File: config.mk
export PLATFORM = asap7
export DESIGN_NAME = rr_grant_arbiter
export DESIGN_NICKNAME = d
export VERILOG_FILES = /design/src/rtl/coder_pkg.sv /design/src/rtl/rr_pick.sv /design/src/rtl/rr_grant_arbiter.sv
export SDC_FILE = /design/constraint.sdc
export NUM_CORES = 1
export LEC_CHECK = 0
export BUFFER_PORTS_ARGS = -buffer_cell BUFx2_ASAP7_75t_R
export CORE_MARGIN = 0.5
export CORE_UTILIZATION = 25
export CORNER = TC
export CTS_CLUSTER_DIAMETER = 8
export CTS_CLUSTER_SIZE = 12
export DETAILED_ROUTE_END_ITERATION = 6
export GPL_TIMING_DRIVEN = 0
export HOLD_SLACK_MARGIN = 5.0
export PLACE_DENSITY = 0.43
export SKIP_LAST_GASP = 1
export SYNTH_ARGS = -nofsm -noshare
export SYNTH_HDL_FRONTEND = slang
export SYNTH_HIERARCHICAL = 1
export SYNTH_MINIMUM_KEEP_SIZE = 0
export SYNTH_SLANG_ARGS = --single-unit
export TNS_END_PERCENT = 5
File: constraint.sdc
# times in ps, capacitances in fF
create_clock -name clk -period 975 [get_ports clk]
set_input_delay 97.5 -clock clk [delete_from_list [all_inputs] [get_ports clk]]
set_output_delay 97.5 -clock clk [all_outputs]
set_load 2 [all_outputs]
File: src/rtl/coder_pkg.sv
// Shared definitions for the round-robin arbiter and the downstream 8-to-3 coder:
// widths, arbiter state encoding, the one-hot grant type and a one-hot-to-index helper.
package coder_pkg;

    localparam int N_REQ = 8;
    localparam int IDX_W = 3;

    localparam logic [1:0] IDLE    = 2'd0;
    localparam logic [1:0] GRANT   = 2'd1;
    localparam logic [1:0] RELEASE = 2'd2;

    typedef logic [N_REQ-1:0] onehot_t;

    // Valid only for a one-hot or all-zero input, which is all the arbiter ever produces.
    function automatic logic [IDX_W-1:0] onehot_to_idx(input onehot_t oh);
        logic [IDX_W-1:0] idx;
        idx = {IDX_W{1'b0}};
        for (int i = 0; i < N_REQ; i++) begin
            if (oh[i]) begin
                idx = idx | IDX_W'(i);
            end else begin
                idx = idx;
            end
        end
        return idx;
    endfunction

endpackage

File: src/rtl/rr_pick.sv
// Combinational rotate-and-priority selector: returns the first set request
// scanning upward from ptr_i (modulo N_REQ) as a one-hot vector.
module rr_pick
    import coder_pkg::*;
(
    input  logic [N_REQ-1:0] req_i,
    input  logic [IDX_W-1:0] ptr_i,
    output onehot_t          pick_o,
    output logic             valid_o
);

    // Scan from the pointer; the index width wraps the search naturally modulo 8.
    always_comb begin
        logic             found_s;
        logic [IDX_W-1:0] idx_s;
        onehot_t          pick_s;
        found_s = 1'b0;
        idx_s   = {IDX_W{1'b0}};
        pick_s  = {N_REQ{1'b0}};
        for (int k = 0; k < N_REQ; k++) begin
            idx_s = ptr_i + IDX_W'(k);
            if (!found_s && req_i[idx_s]) begin
                pick_s[idx_s] = 1'b1;
                found_s       = 1'b1;
            end else begin
                pick_s = pick_s;
            end
        end
        pick_o  = pick_s;
        valid_o = found_s;
    end

endmodule

File: src/rtl/rr_grant_arbiter.sv
// 8-requester round-robin arbiter with registered one-hot grant (IDLE/GRANT/RELEASE).
// Optional owner hold limit of MAX_HOLD cycles is compiled in with RR_GRANT_TIMEOUT_EN.
module rr_grant_arbiter
    import coder_pkg::IDX_W, coder_pkg::IDLE, coder_pkg::GRANT, coder_pkg::RELEASE,
           coder_pkg::onehot_t, coder_pkg::onehot_to_idx;
#(
    parameter int N_REQ    = 8,
    parameter int MAX_HOLD = 16
) (
    input  logic             clk,
    input  logic             rst,
    input  logic [N_REQ-1:0] req,
    output logic [N_REQ-1:0] grant,
    output logic             busy,
    output logic [IDX_W-1:0] ptr
);

    logic [1:0]       state_q, state_d;
    onehot_t          grant_q, grant_d;
    logic             busy_q, busy_d;
    logic [IDX_W-1:0] ptr_q, ptr_d;
    onehot_t          pick_s;
    logic             pick_valid_s;
    logic             owner_req_s;
    logic             timeout_hit_s;
    logic             hold_clr_s;
    logic [IDX_W-1:0] owner_idx_s;

    rr_pick u_pick (
        .req_i   (req),
        .ptr_i   (ptr_q),
        .pick_o  (pick_s),
        .valid_o (pick_valid_s)
    );

    assign owner_req_s = |(req & grant_q);
    assign owner_idx_s = onehot_to_idx(grant_q);

`ifdef RR_GRANT_TIMEOUT_EN
    logic [7:0] hold_q, hold_d;

    assign timeout_hit_s = (hold_q == 8'(MAX_HOLD - 1));

    // Hold counter: cleared when a grant is issued, counts every cycle spent in GRANT.
    always_comb begin
        hold_d = hold_q;
        if (hold_clr_s) begin
            hold_d = 8'd0;
        end else if (state_q == GRANT) begin
            hold_d = hold_q + 8'd1;
        end else begin
            hold_d = hold_q;
        end
    end

    // Hold counter register.
    always_ff @(posedge clk) begin
        if (rst) begin
            hold_q <= 8'd0;
        end else begin
            hold_q <= hold_d;
        end
    end
`else
    logic [7:0] unused_hold_s;

    assign unused_hold_s = 8'(MAX_HOLD);
    assign timeout_hit_s = 1'b0;
`endif

    // Next-state logic; the pointer moves only on release so grant issue never disturbs it.
    always_comb begin
        state_d    = state_q;
        grant_d    = grant_q;
        ptr_d      = ptr_q;
        hold_clr_s = 1'b0;
        case (state_q)
            IDLE: begin
                if (pick_valid_s) begin
                    grant_d    = pick_s;
                    state_d    = GRANT;
                    hold_clr_s = 1'b1;
                end else begin
                    grant_d = {N_REQ{1'b0}};
                end
            end
            GRANT: begin
                if (!owner_req_s || timeout_hit_s) begin
                    grant_d = {N_REQ{1'b0}};
                    ptr_d   = owner_idx_s + IDX_W'(1);
                    state_d = RELEASE;
                end else begin
                    grant_d = grant_q;
                end
            end
            RELEASE: begin
                grant_d = {N_REQ{1'b0}};
                state_d = IDLE;
            end
            default: begin
                grant_d = {N_REQ{1'b0}};
                state_d = IDLE;
            end
        endcase
        busy_d = |grant_d;
    end

    // State and output registers; reset has priority over every other event.
    always_ff @(posedge clk) begin
        if (rst) begin
            state_q <= IDLE;
            grant_q <= {N_REQ{1'b0}};
            busy_q  <= 1'b0;
            ptr_q   <= {IDX_W{1'b0}};
        end else begin
            state_q <= state_d;
            grant_q <= grant_d;
            busy_q  <= busy_d;
            ptr_q   <= ptr_d;
        end
    end

    assign grant = grant_q;
    assign busy  = busy_q;
    assign ptr   = ptr_q;

endmodule

==> results of run 1 <==
## power groups by stage
stage | logic [W] | clock network (W) | registers, W
after floorplan | 0.000136 | 0 | 0.0000328
after global placement | 0.000161 | 0 | 0.0000334
after detailed placement | 0.000159 | 0 | 0.0000333
after CTS | 0.000160 | 0.0000132 | 0.0000326
after global routing | 0.000168 | 0.0000138 | 0.0000330
final | 0.000161 | 0.0000130 | 0.0000326
## cell type report
class | instances | area [um^2]
tap | 78 | 2.27
fill | 577 | 79.3
sequential | 14 | 4.08
buffer | 15 | 1.72
timing repair buffer | 21 | 1.53
inverter | 28 | 1.39
clock buffer | 4 | 0.423
multi-input combinational | 196 | 21.9
## state kept, by name (all words and copies together), names as in the netlist
name,cells
grant,8
ptr,3
state_q,2
busy,1
## metal layers
layer	part of all wire	wire, um
M2	0.43	362
M7	0	0
M4	0.078	66
M6	0	0
M5	0.015	13
M3	0.48	403
## logic make-up (layout without fill, tap and decap cells)
family	Yosys count	count (layout)
AO/OA/AOI/OAI	87	87
XOR/XNOR	6	6
buffers and inverters	43	68
flip-flops	14	14
AND/OR/NAND/NOR	103	103
## how the worst max path moves through the flow
stage,startpoint,slack [ps],to,cells after the start
2_1_floorplan,ptr[1]$_SDFFE_PP0P_,527,busy$_SDFF_PP0_,13
3_3_place_gp,ptr[2]$_SDFFE_PP0P_,495,busy$_SDFF_PP0_,12
3_5_place_dp,req[0],500,busy$_SDFF_PP0_,12
4_1_cts,ptr[2]$_SDFFE_PP0P_,496,busy$_SDFF_PP0_,12
5_1_grt,ptr[2]$_SDFFE_PP0P_,480,busy$_SDFF_PP0_,12
6_report,ptr[2]$_SDFFE_PP0P_,492,busy$_SDFF_PP0_,12
## cells in the final DEF, fill, tap and decap left out, drive strengths merged, types with 2 or more instances in the layout
cell type  instances
BUF               40
INV               28
OA211             24
AND3              21
AO32              19
NAND2             19
AND2              18
DFFHQN            14
AND4              14
OR3               13
OA21              10
AO22               9
AO221              9
NOR2               6
AO21               5
XNOR2              5
NOR3               5
AO211              4
OR4                3
OAI21              3
OR5                2
## worst max-delay path, stage by stage (launching register included)
cell      delay [ps]
DFFHQNx1          56
INVx1             30
INVx1             40
OA211x2           52
OR3x1             40
AND4x2            36
BUFx6f            26
AND3x1            23
AO22x1            31
AO221x2           35
OR4x1             36
OR5x1             46
AO21x1            22
## through the flow
stage,hold slack [ps],utilization,cell area (um^2),power (W),setup slack (ps)
floorplan,76.0,-,29.1,0.000169,527
global placement,73.7,0.292,32.9,0.000194,495
detailed placement,72.0,0.292,32.9,0.000193,500
CTS,59.0,0.296,33.3,0.000206,496
global route,58.4,0.296,33.3,0.000215,480
finish,59.1,0.296,33.3,0.000207,492
==> results.yml, run 1 <==
final_layout:
  antenna_cells: 0
  nets: 289
  syn_to_final_growth_pct: 14.6
  drive_gt1_frac: 0.432
  stdcell_count: 356
global_routing:
  grt_max_degree: 11
  track_usage: 0.0736
  number_of_global_route_vias_before_repair: 2409
  global_route.usage.m4: 0.0141
  grt.busiest_layer: "M2"
  grt_pass1_wl_um: 1280
  overflow: 0
  m3_usage: 0.141
  grt_use_m2: 0.190
setup_path:
  worstReg2RegStart: "ptr[2]$_SDFFE_PP0P_"
  cp_max_fo: 10
  worst_r2r_endpoint: "busy$_SDFF_PP0_"
  timing.critical_path.required_ps: 1021
  critPathLaunchType: "flop"
  endpoint_kind: "flop"
  ff2ff_path_depth: 12
  timing.critical_path.arrival_ps: 529
  critical_path_class: "flop to flop"
  ff2ff_setup_slack_ps: 492
sta:
  clock.fmax_mhz: 2070
  report.final.setup_viol: 0
  fin_tns_setup_ps: 0
  max_slew_margin: 0.768
  hold_violations: 0
  fin_skew_ps: 2.20
  report.final.slew_viol_count: 0
  rsz_0062_raised_after_global_routing: "false"
  final.period_utilization: 0.495
  worstMarginPinSlew_ps: 74.1
  min_period_ps: 483
detailed_routing:
  detailedRoute.firstPassIterationCount: 6
  drt.antenna.violating_nets: 0
  drc_errors: 0
  viasPerCell: 7.72
  avgRoutedWirePerCell_um: 2.37
  via_count: 2747
  iteration_0_drc_markers: 95
  drt-total-wl_um: 845
flow_run:
  timing.max_cap.violations: 0
synth:
  synth_compound_area_frac: 0.380
  post-synth-top-count-cell: "OA211x2"
  synth_seq_cells: 14
  synth_comb_area_leader: "compound AO/OA/AOI/OAI gates"
  synthFlopType: "DFFHQNx1"
  synth-simple-area-share: 0.340
  synthTopCellsByArea: "DFFHQNx1 (14%), OA211x2 (9.6%), AO32x1 (7.6%)"
  post-synth-top-area-cell: "DFFHQNx1"
  syn_area_um2: 29.1
  asyncSetResetFlopFracSynth: 0
  synth_fp_nets: 263
  sequential_fraction_of_the_synthesis_area: 0.140
  synth.lib_cells_used.distinct: 39
  netlist_instances: 253
  most_numerous_cell_types_in_the_synthesized_netlist: "OA211x2 (24), INVx1 (20), AND3x1 (19), AO32x1 (19), NAND2x1 (19)"
  adder_and_majority_gate_portion_of_the_synthesized_area: 0
  post_synth_top_area_share: 0.140
  post_synth_xor_area_fraction: 0.0331
  ys_warn_count: 33
  avgSynthCellArea_um2: 0.115
min_path:
  hold_path_startpoint: "rst"
  worst_hold_path_type: "input pin to flop"
  worstHoldPathCells: 2
  min_delay_worst_endpoint: "state_q[1]$_SDFFE_PP0P_"
placed_design:
  quantity_of_i_o_buffers_inserted_on_ports: 21
  place.detailed.hpwl_um: 666
  placedCellCount: 352
  place_congestion: 0.593
clocking:
  cts_tree: "done"
  postCtsSetupBuffers: 0
  clock_tree.buffer_depth: 2
  clk_transition_reported_paths_ps: 18
  number_of_hold_buffers_added_after_cts: 0
  clk-insertion-delay-late_ps: 49
  cts_buffers: 3
  clock-sinks: 14
  cts_root_buffer: "BUFx4"
  clock_tree.htree_level_count: 1
  postCtsResizedCells: 0
power:
  pwr-share-seq: 0.158
  power.density_cell_area_nw_per_um2: 6210
  power.share.clock: 0.063
  netSwitchingPower_w: 0.0000961
  intPower_w: 0.000111
  p_leak_nw: 30.0
  switching_share: 0.465
  max-vdd-ir-drop_mv: 1.68
  combinational_group_share_of_total_power: 0.779
die:
  dieHeight_um: 11.8
  core_area_um2: 113
  chipWidth_um: 11.8
  fp-row-count: 39
  initial_utilization: 0.258
  floorplan.io_pins: 22
  die_area_um2: 139
run_status:
  result_of_the_run: "completed"
No activity file was read; power rests on OpenSTA's default activity.
==> run 2: changes to the inputs <==
- PLACE_DENSITY: 0.43 -> 0.45
- clock period: 975 -> 410 ps (I/O delays scaled with it)
==> run 2 against run 1 <==
Net effect:
- critical path type unchanged
- final area grew 7.9%
- clock skew fell by 0.061 ps
- highest routed layer unchanged
- global-route usage rose by 0.10 points
- largest power group unchanged
- the flow now finishes with violations (negative setup slack)
==> results.yml, run 2 (synthesized netlist as in run 1, its figures left out) <==
die:
  floorplan.io_pins: 22
  core_area_um2: 113
  fp-row-count: 39
  initial_utilization: 0.258
  die_area_um2: 139
  chipWidth_um: 11.8
  dieHeight_um: 11.8
clocking:
  clock_tree.buffer_depth: 2
  clock_tree.htree_level_count: 1
  clk-insertion-delay-late_ps: 49
  clk_transition_reported_paths_ps: 19
  cts_tree: "done"
  cts_root_buffer: "BUFx4"
  clock-sinks: 14
  cts_buffers: 3
sta:
  rsz_0062_raised_after_global_routing: "true"
  fin_skew_ps: 2.13
  layout_setup_ws_ps: -37.2
  clock.fmax_mhz: 2240
  final.period_utilization: 1.09
  worstMarginPinSlew_ps: 63.2
  hold_violations: 0
  max_slew_margin: 0.803
  min_period_ps: 447
  report.final.setup_viol: 9
  report.final.slew_viol_count: 0
final_layout:
  sequential_cell_area_um2: 4.08
  syn_to_final_growth_pct: 23.6
  nets: 311
  final_design_area_no_fill_um2: 35.9
  combined_area_of_the_multi_input_logic_cells_um2: 22.0
  antenna_cells: 0
  largest_reg_flops: 8
  drive_gt1_frac: 0.497
  mostFrequentLayoutCell: "BUFx2"
  most_used_cells_in_the_layout_excluding_fill_and_tap_cells: "BUFx2 (30), OA211x2 (24), AO32x1 (19), BUFx3 (19)"
  final.fill_count: 598
placed_design:
  area_post_placement_um2: 33.0
  place_congestion: 0.607
  place_ws_ps: -49.6
  quantity_of_i_o_buffers_inserted_on_ports: 21
  place.detailed.hpwl_um: 659
power:
  p_total_w: 0.000533
  max-vdd-ir-drop_mv: 3.44
  power.density_cell_area_nw_per_um2: 14800
  p_leak_nw: 34.8
detailed_routing:
  iteration_0_drc_markers: 61
  drt-total-wl_um: 864
  drc_errors: 0
  detailedRoute.firstPassIterationCount: 4
  drt.antenna.violating_nets: 0
  avgRoutedWirePerCell_um: 2.29
  via_count: 2806
  viasPerCell: 7.42
global_routing:
  track_usage: 0.0746
  grt_max_degree: 11
  m3_usage: 0.162
  grt_use_m2: 0.177
  overflow: 0
  number_of_global_route_vias_before_repair: 2548
  grt.busiest_layer: "M2"
  global_route.usage.m4: 0.0126
  grt_pass1_wl_um: 1310
setup_path:
  critical_path.top_delay_family: "simple AND/OR/NAND/NOR gates"
  timing.critical_path.arrival_ps: 493
  critical_path_class: "flop to flop"
  cp_max_fo: 8
  ff2ff_path_depth: 13
  ff2ff_setup_slack_ps: -37
  worst_r2r_endpoint: "busy$_SDFF_PP0_"
  worstReg2RegStart: "ptr[1]$_SDFFE_PP0P_"
  endpoint_kind: "flop"
  timing.critical_path.required_ps: 456
  slowest_delay_ps: 60
  slowest_cell_on_the_critical_path: "DFFHQNx1"
  critPathLaunchType: "flop"
  worstPathBufferInverterCount: 4
  crit_chain: "INVx2 -> BUFx12f -> BUFx12f -> OA211x2 -> OR3x1 -> AND4x2 -> BUFx6f -> AO32x1 -> AO211x2 -> OR3x1 -> OR4x1 -> OR5x1 -> AO21x1"
  critical_path_source: "ptr[1]$_SDFFE_PP0P_"
min_path:
  worst_hold_path_type: "input pin to flop"
  worstHoldPathCells: 3
  min_delay_worst_endpoint: "state_q[1]$_SDFFE_PP0P_"
  hold_path_startpoint: "rst"
flow_run:
  timing.max_cap.violations: 0
run_status:
  result_of_the_run: "finished, violations left"
  violated_checks: "negative setup slack"
## run 2: area by class of cell
cell class,count,share of cell area
buffer,15,0.0532
tap,78,0.0633
multi-input combinational,196,0.614
timing repair buffer,43,0.103
inverter,28,0.0410
sequential,14,0.114
clock buffer,4,0.0118
## run 2: per-layer routing
metal | wire [um] | up-vias
M6 | 0 | 0
M7 | 0 | -
M1 | - | 1074
M5 | 7 | 0
M4 | 55 | 14
M2 | 358 | 1550
M3 | 441 | 168
## run 2: repair_timing
action                                  CTS  global route
gates cloned                              3             0
resized for setup                        11             2
endpoints found under the hold margin     1             0
setup buffers                            15             3
hold buffers                              1             0
endpoints found under the setup margin    3             9
pin swaps                                20             7
## run 2: per-stage QoR
stage                     hold WS [ps]  TNS [ps]  utilization  std cells
final                             17.7      -106        0.319        378
after global routing              16.5      -207        0.319        378
after CTS                         17.7      -100        0.316        375
after detailed placement          57.1     -59.5        0.293        352
after global placement            56.4     -69.3        0.293        352
after floorplan                   38.2     -17.9            -        253
## run 2: worst register-to-register path, stage by stage, from the launching register on
cell	delay [ps]
DFFHQNx1	60
INVx2	20
BUFx12f	25
BUFx12f	21
OA211x2	36
OR3x1	36
AND4x2	31
BUFx6f	27
AO32x1	34
AO211x2	25
OR3x1	32
OR4x1	37
OR5x1	38
AO21x1	22
## run 2: worst max-delay path by stage
stage                     slack (ps)  depth (start not counted)               to
after floorplan                  -18                         13  busy$_SDFF_PP0_
after global placement           -50                         12  busy$_SDFF_PP0_
after detailed placement         -50                         12  busy$_SDFF_PP0_
after CTS                        -34                         13  busy$_SDFF_PP0_
after global routing             -46                         13  busy$_SDFF_PP0_
final                            -37                         13  busy$_SDFF_PP0_
## run 2: report_power, final
part           internal, W  leakage (nW)  switching, W  total (W)
Combinational     0.000211          31.2      0.000213   0.000424
Clock            0.0000176         0.495     0.0000132  0.0000309
Sequential       0.0000645          3.12     0.0000136  0.0000780
==> run 3: changes to the inputs <==
- CORE_MARGIN: 0.5 -> 1.5
- CTS_CLUSTER_DIAMETER: 8 -> 10
==> run 3 against run 2 <==
Net effect:
- core utilization is 0.48 points lower
- the run still ends with negative setup slack unresolved
- count of clock-buffer cells in the layout unchanged
- register-to-register slack barely moved
- critical endpoint unchanged
- non-clock buffer count is 5 lower
==> results.yml, run 3 (synthesized netlist as in run 1, its figures left out) <==
sta:
  rsz_0062_raised_after_global_routing: "true"
  max_slew_margin: 0.804
  layout_setup_ws_ps: -36.1
  hold_violations: 0
  report.final.setup_viol: 9
  fin_tns_setup_ps: -110
  worstMarginPinSlew_ps: 62.8
  final.period_utilization: 1.09
  report.final.slew_viol_count: 0
  min_period_ps: 446
  fin_hold_ws_ps: 17.8
  clock.fmax_mhz: 2240
  fin_skew_ps: 2.04
final_layout:
  final.fill_count: 571
  largest_reg_flops: 8
  syn_to_final_growth_pct: 22.4
  most_used_cells_in_the_layout_excluding_fill_and_tap_cells: "BUFx2 (29), OA211x2 (24), AO32x1 (19), NAND2x1 (18), AND3x1 (18)"
  mostFrequentLayoutCell: "BUFx2"
  nets: 306
  finish.utilization: 0.314
  antenna_cells: 0
  stdcell_count: 373
  combined_area_of_the_multi_input_logic_cells_um2: 22.1
  sequential_cell_area_um2: 4.08
  drive_gt1_frac: 0.492
placed_design:
  place_congestion: 0.573
  placedCellCount: 352
  place.detailed.hpwl_um: 669
  quantity_of_i_o_buffers_inserted_on_ports: 21
setup_path:
  timing.critical_path.required_ps: 455
  slowest_cell_on_the_critical_path: "DFFHQNx1"
  critical_path_class: "flop to flop"
  crit_chain: "INVx2 -> BUFx12f -> BUFx12f -> NAND2x1 -> OA211x2 -> OR3x1 -> AND4x2 -> AND3x4 -> AO32x1 -> AO221x1 -> OR4x1 -> OR5x1 -> AO21x1"
  critPathLaunchType: "flop"
  ff2ff_setup_slack_ps: -36
  cp_max_fo: 7
  slowest_delay_ps: 59
  worstPathBufferInverterCount: 3
  critical_path.top_delay_family: "simple AND/OR/NAND/NOR gates"
  endpoint_kind: "flop"
  timing.critical_path.arrival_ps: 492
  critPathMostFrequentCell: "BUFx12f"
clocking:
  cts_root_buffer: "BUFx4"
  clock_tree.htree_level_count: 1
  clock-sinks: 14
  cts_tree: "done"
  clk_transition_reported_paths_ps: 18
  clk-insertion-delay-late_ps: 49
  clock_tree.buffer_depth: 2
  cts_buffers: 3
power:
  pwr-share-seq: 0.148
  p_total_w: 0.000528
  p_leak_nw: 34.1
  power.density_cell_area_nw_per_um2: 14900
  netSwitchingPower_w: 0.000238
  switching_share: 0.450
  power.share.clock: 0.058
  intPower_w: 0.000290
  max-vdd-ir-drop_mv: 2.81
  combinational_group_share_of_total_power: 0.794
die:
  floorplan.io_pins: 22
  fp-row-count: 39
  dieHeight_um: 13.8
  core_area_um2: 113
  chipWidth_um: 13.8
  initial_utilization: 0.257
  die_area_um2: 190
detailed_routing:
  drt-total-wl_um: 881
  iteration_0_drc_markers: 76
  drt.antenna.violating_nets: 0
  drc_errors: 0
  detailedRoute.firstPassIterationCount: 4
  viasPerCell: 7.37
  via_count: 2748
  avgRoutedWirePerCell_um: 2.36
flow_run:
  timing.max_cap.violations: 0
global_routing:
  grt_pass1_wl_um: 1340
  number_of_global_route_vias_before_repair: 2495
  grt_max_degree: 11
  overflow: 0
  track_usage: 0.0538
min_path:
  worst_hold_path_type: "input pin to flop"
run_status:
  violated_checks: "negative setup slack"
  result_of_the_run: "finished, violations left"
[run 3: routing by layer]
metal | up-vias | part of all wire | routed length [um] | GRT usage
M1 | 1064 | - | - | -
M2 | 1500 | 0.43 | 375 | 0.130
M3 | 170 | 0.48 | 425 | 0.110
M4 | 14 | 0.075 | 66 | 0.00944
M5 | 0 | 0.015 | 13 | 0.00906
M6 | 0 | 0 | 0 | 0
M7 | - | 0 | 0 | 0
[run 3: repair_timing]
item                       4_1_cts  5_1_grt
setup buffers                   14        0
setup endpoints to repair        1        9
gates cloned                     2        0
hold buffers                     1        0
gates resized for setup         14        0
hold endpoints to repair         1        0
pin swaps                       14        4
[run 3: stage by stage]
step	area, um^2	setup WS (ps)
global placement	33.0	-48.2
floorplan	29.2	-17.9
CTS	35.6	-33.8
finish	35.6	-36.1
detailed placement	33.0	-43.9
global route	35.6	-46.8
[run 3: final timing paths]
| check | from | end | depth (start not counted) |
|---|---|---|---|
| min | rst | state_q[1]$_SDFFE_PP0P_ | 3 |
| min reg2reg | grant[0]$_SDFF_PP0_ | grant[0]$_SDFF_PP0_ | 2 |
| max | ptr[1]$_SDFFE_PP0P_ | busy$_SDFF_PP0_ | 13 |
| max reg2reg | ptr[1]$_SDFFE_PP0P_ | busy$_SDFF_PP0_ | 13 |
[run 3: power groups by stage]
stage / combinational (W) / sequential [W] / clock [W]
after global routing: 0.000435 / 0.0000787 / 0.0000322
after floorplan: 0.000324 / 0.0000782 / 0
after CTS: 0.000416 / 0.0000780 / 0.0000312
after global placement: 0.000383 / 0.0000796 / 0
after detailed placement: 0.000379 / 0.0000796 / 0
final: 0.000420 / 0.0000780 / 0.0000306
[run 3: layout make-up]
type,instances,share of cell area
buffer,15,0.0537
clock buffer,4,0.0119
inverter,28,0.0414
multi-input combinational,196,0.622
sequential,14,0.115
tap,78,0.0640
timing repair buffer,38,0.0927
[run 3: tightest hold or removal path: stages]
cell	delay [ps]
BUFx2	13
BUFx2	17
NOR2x1	10
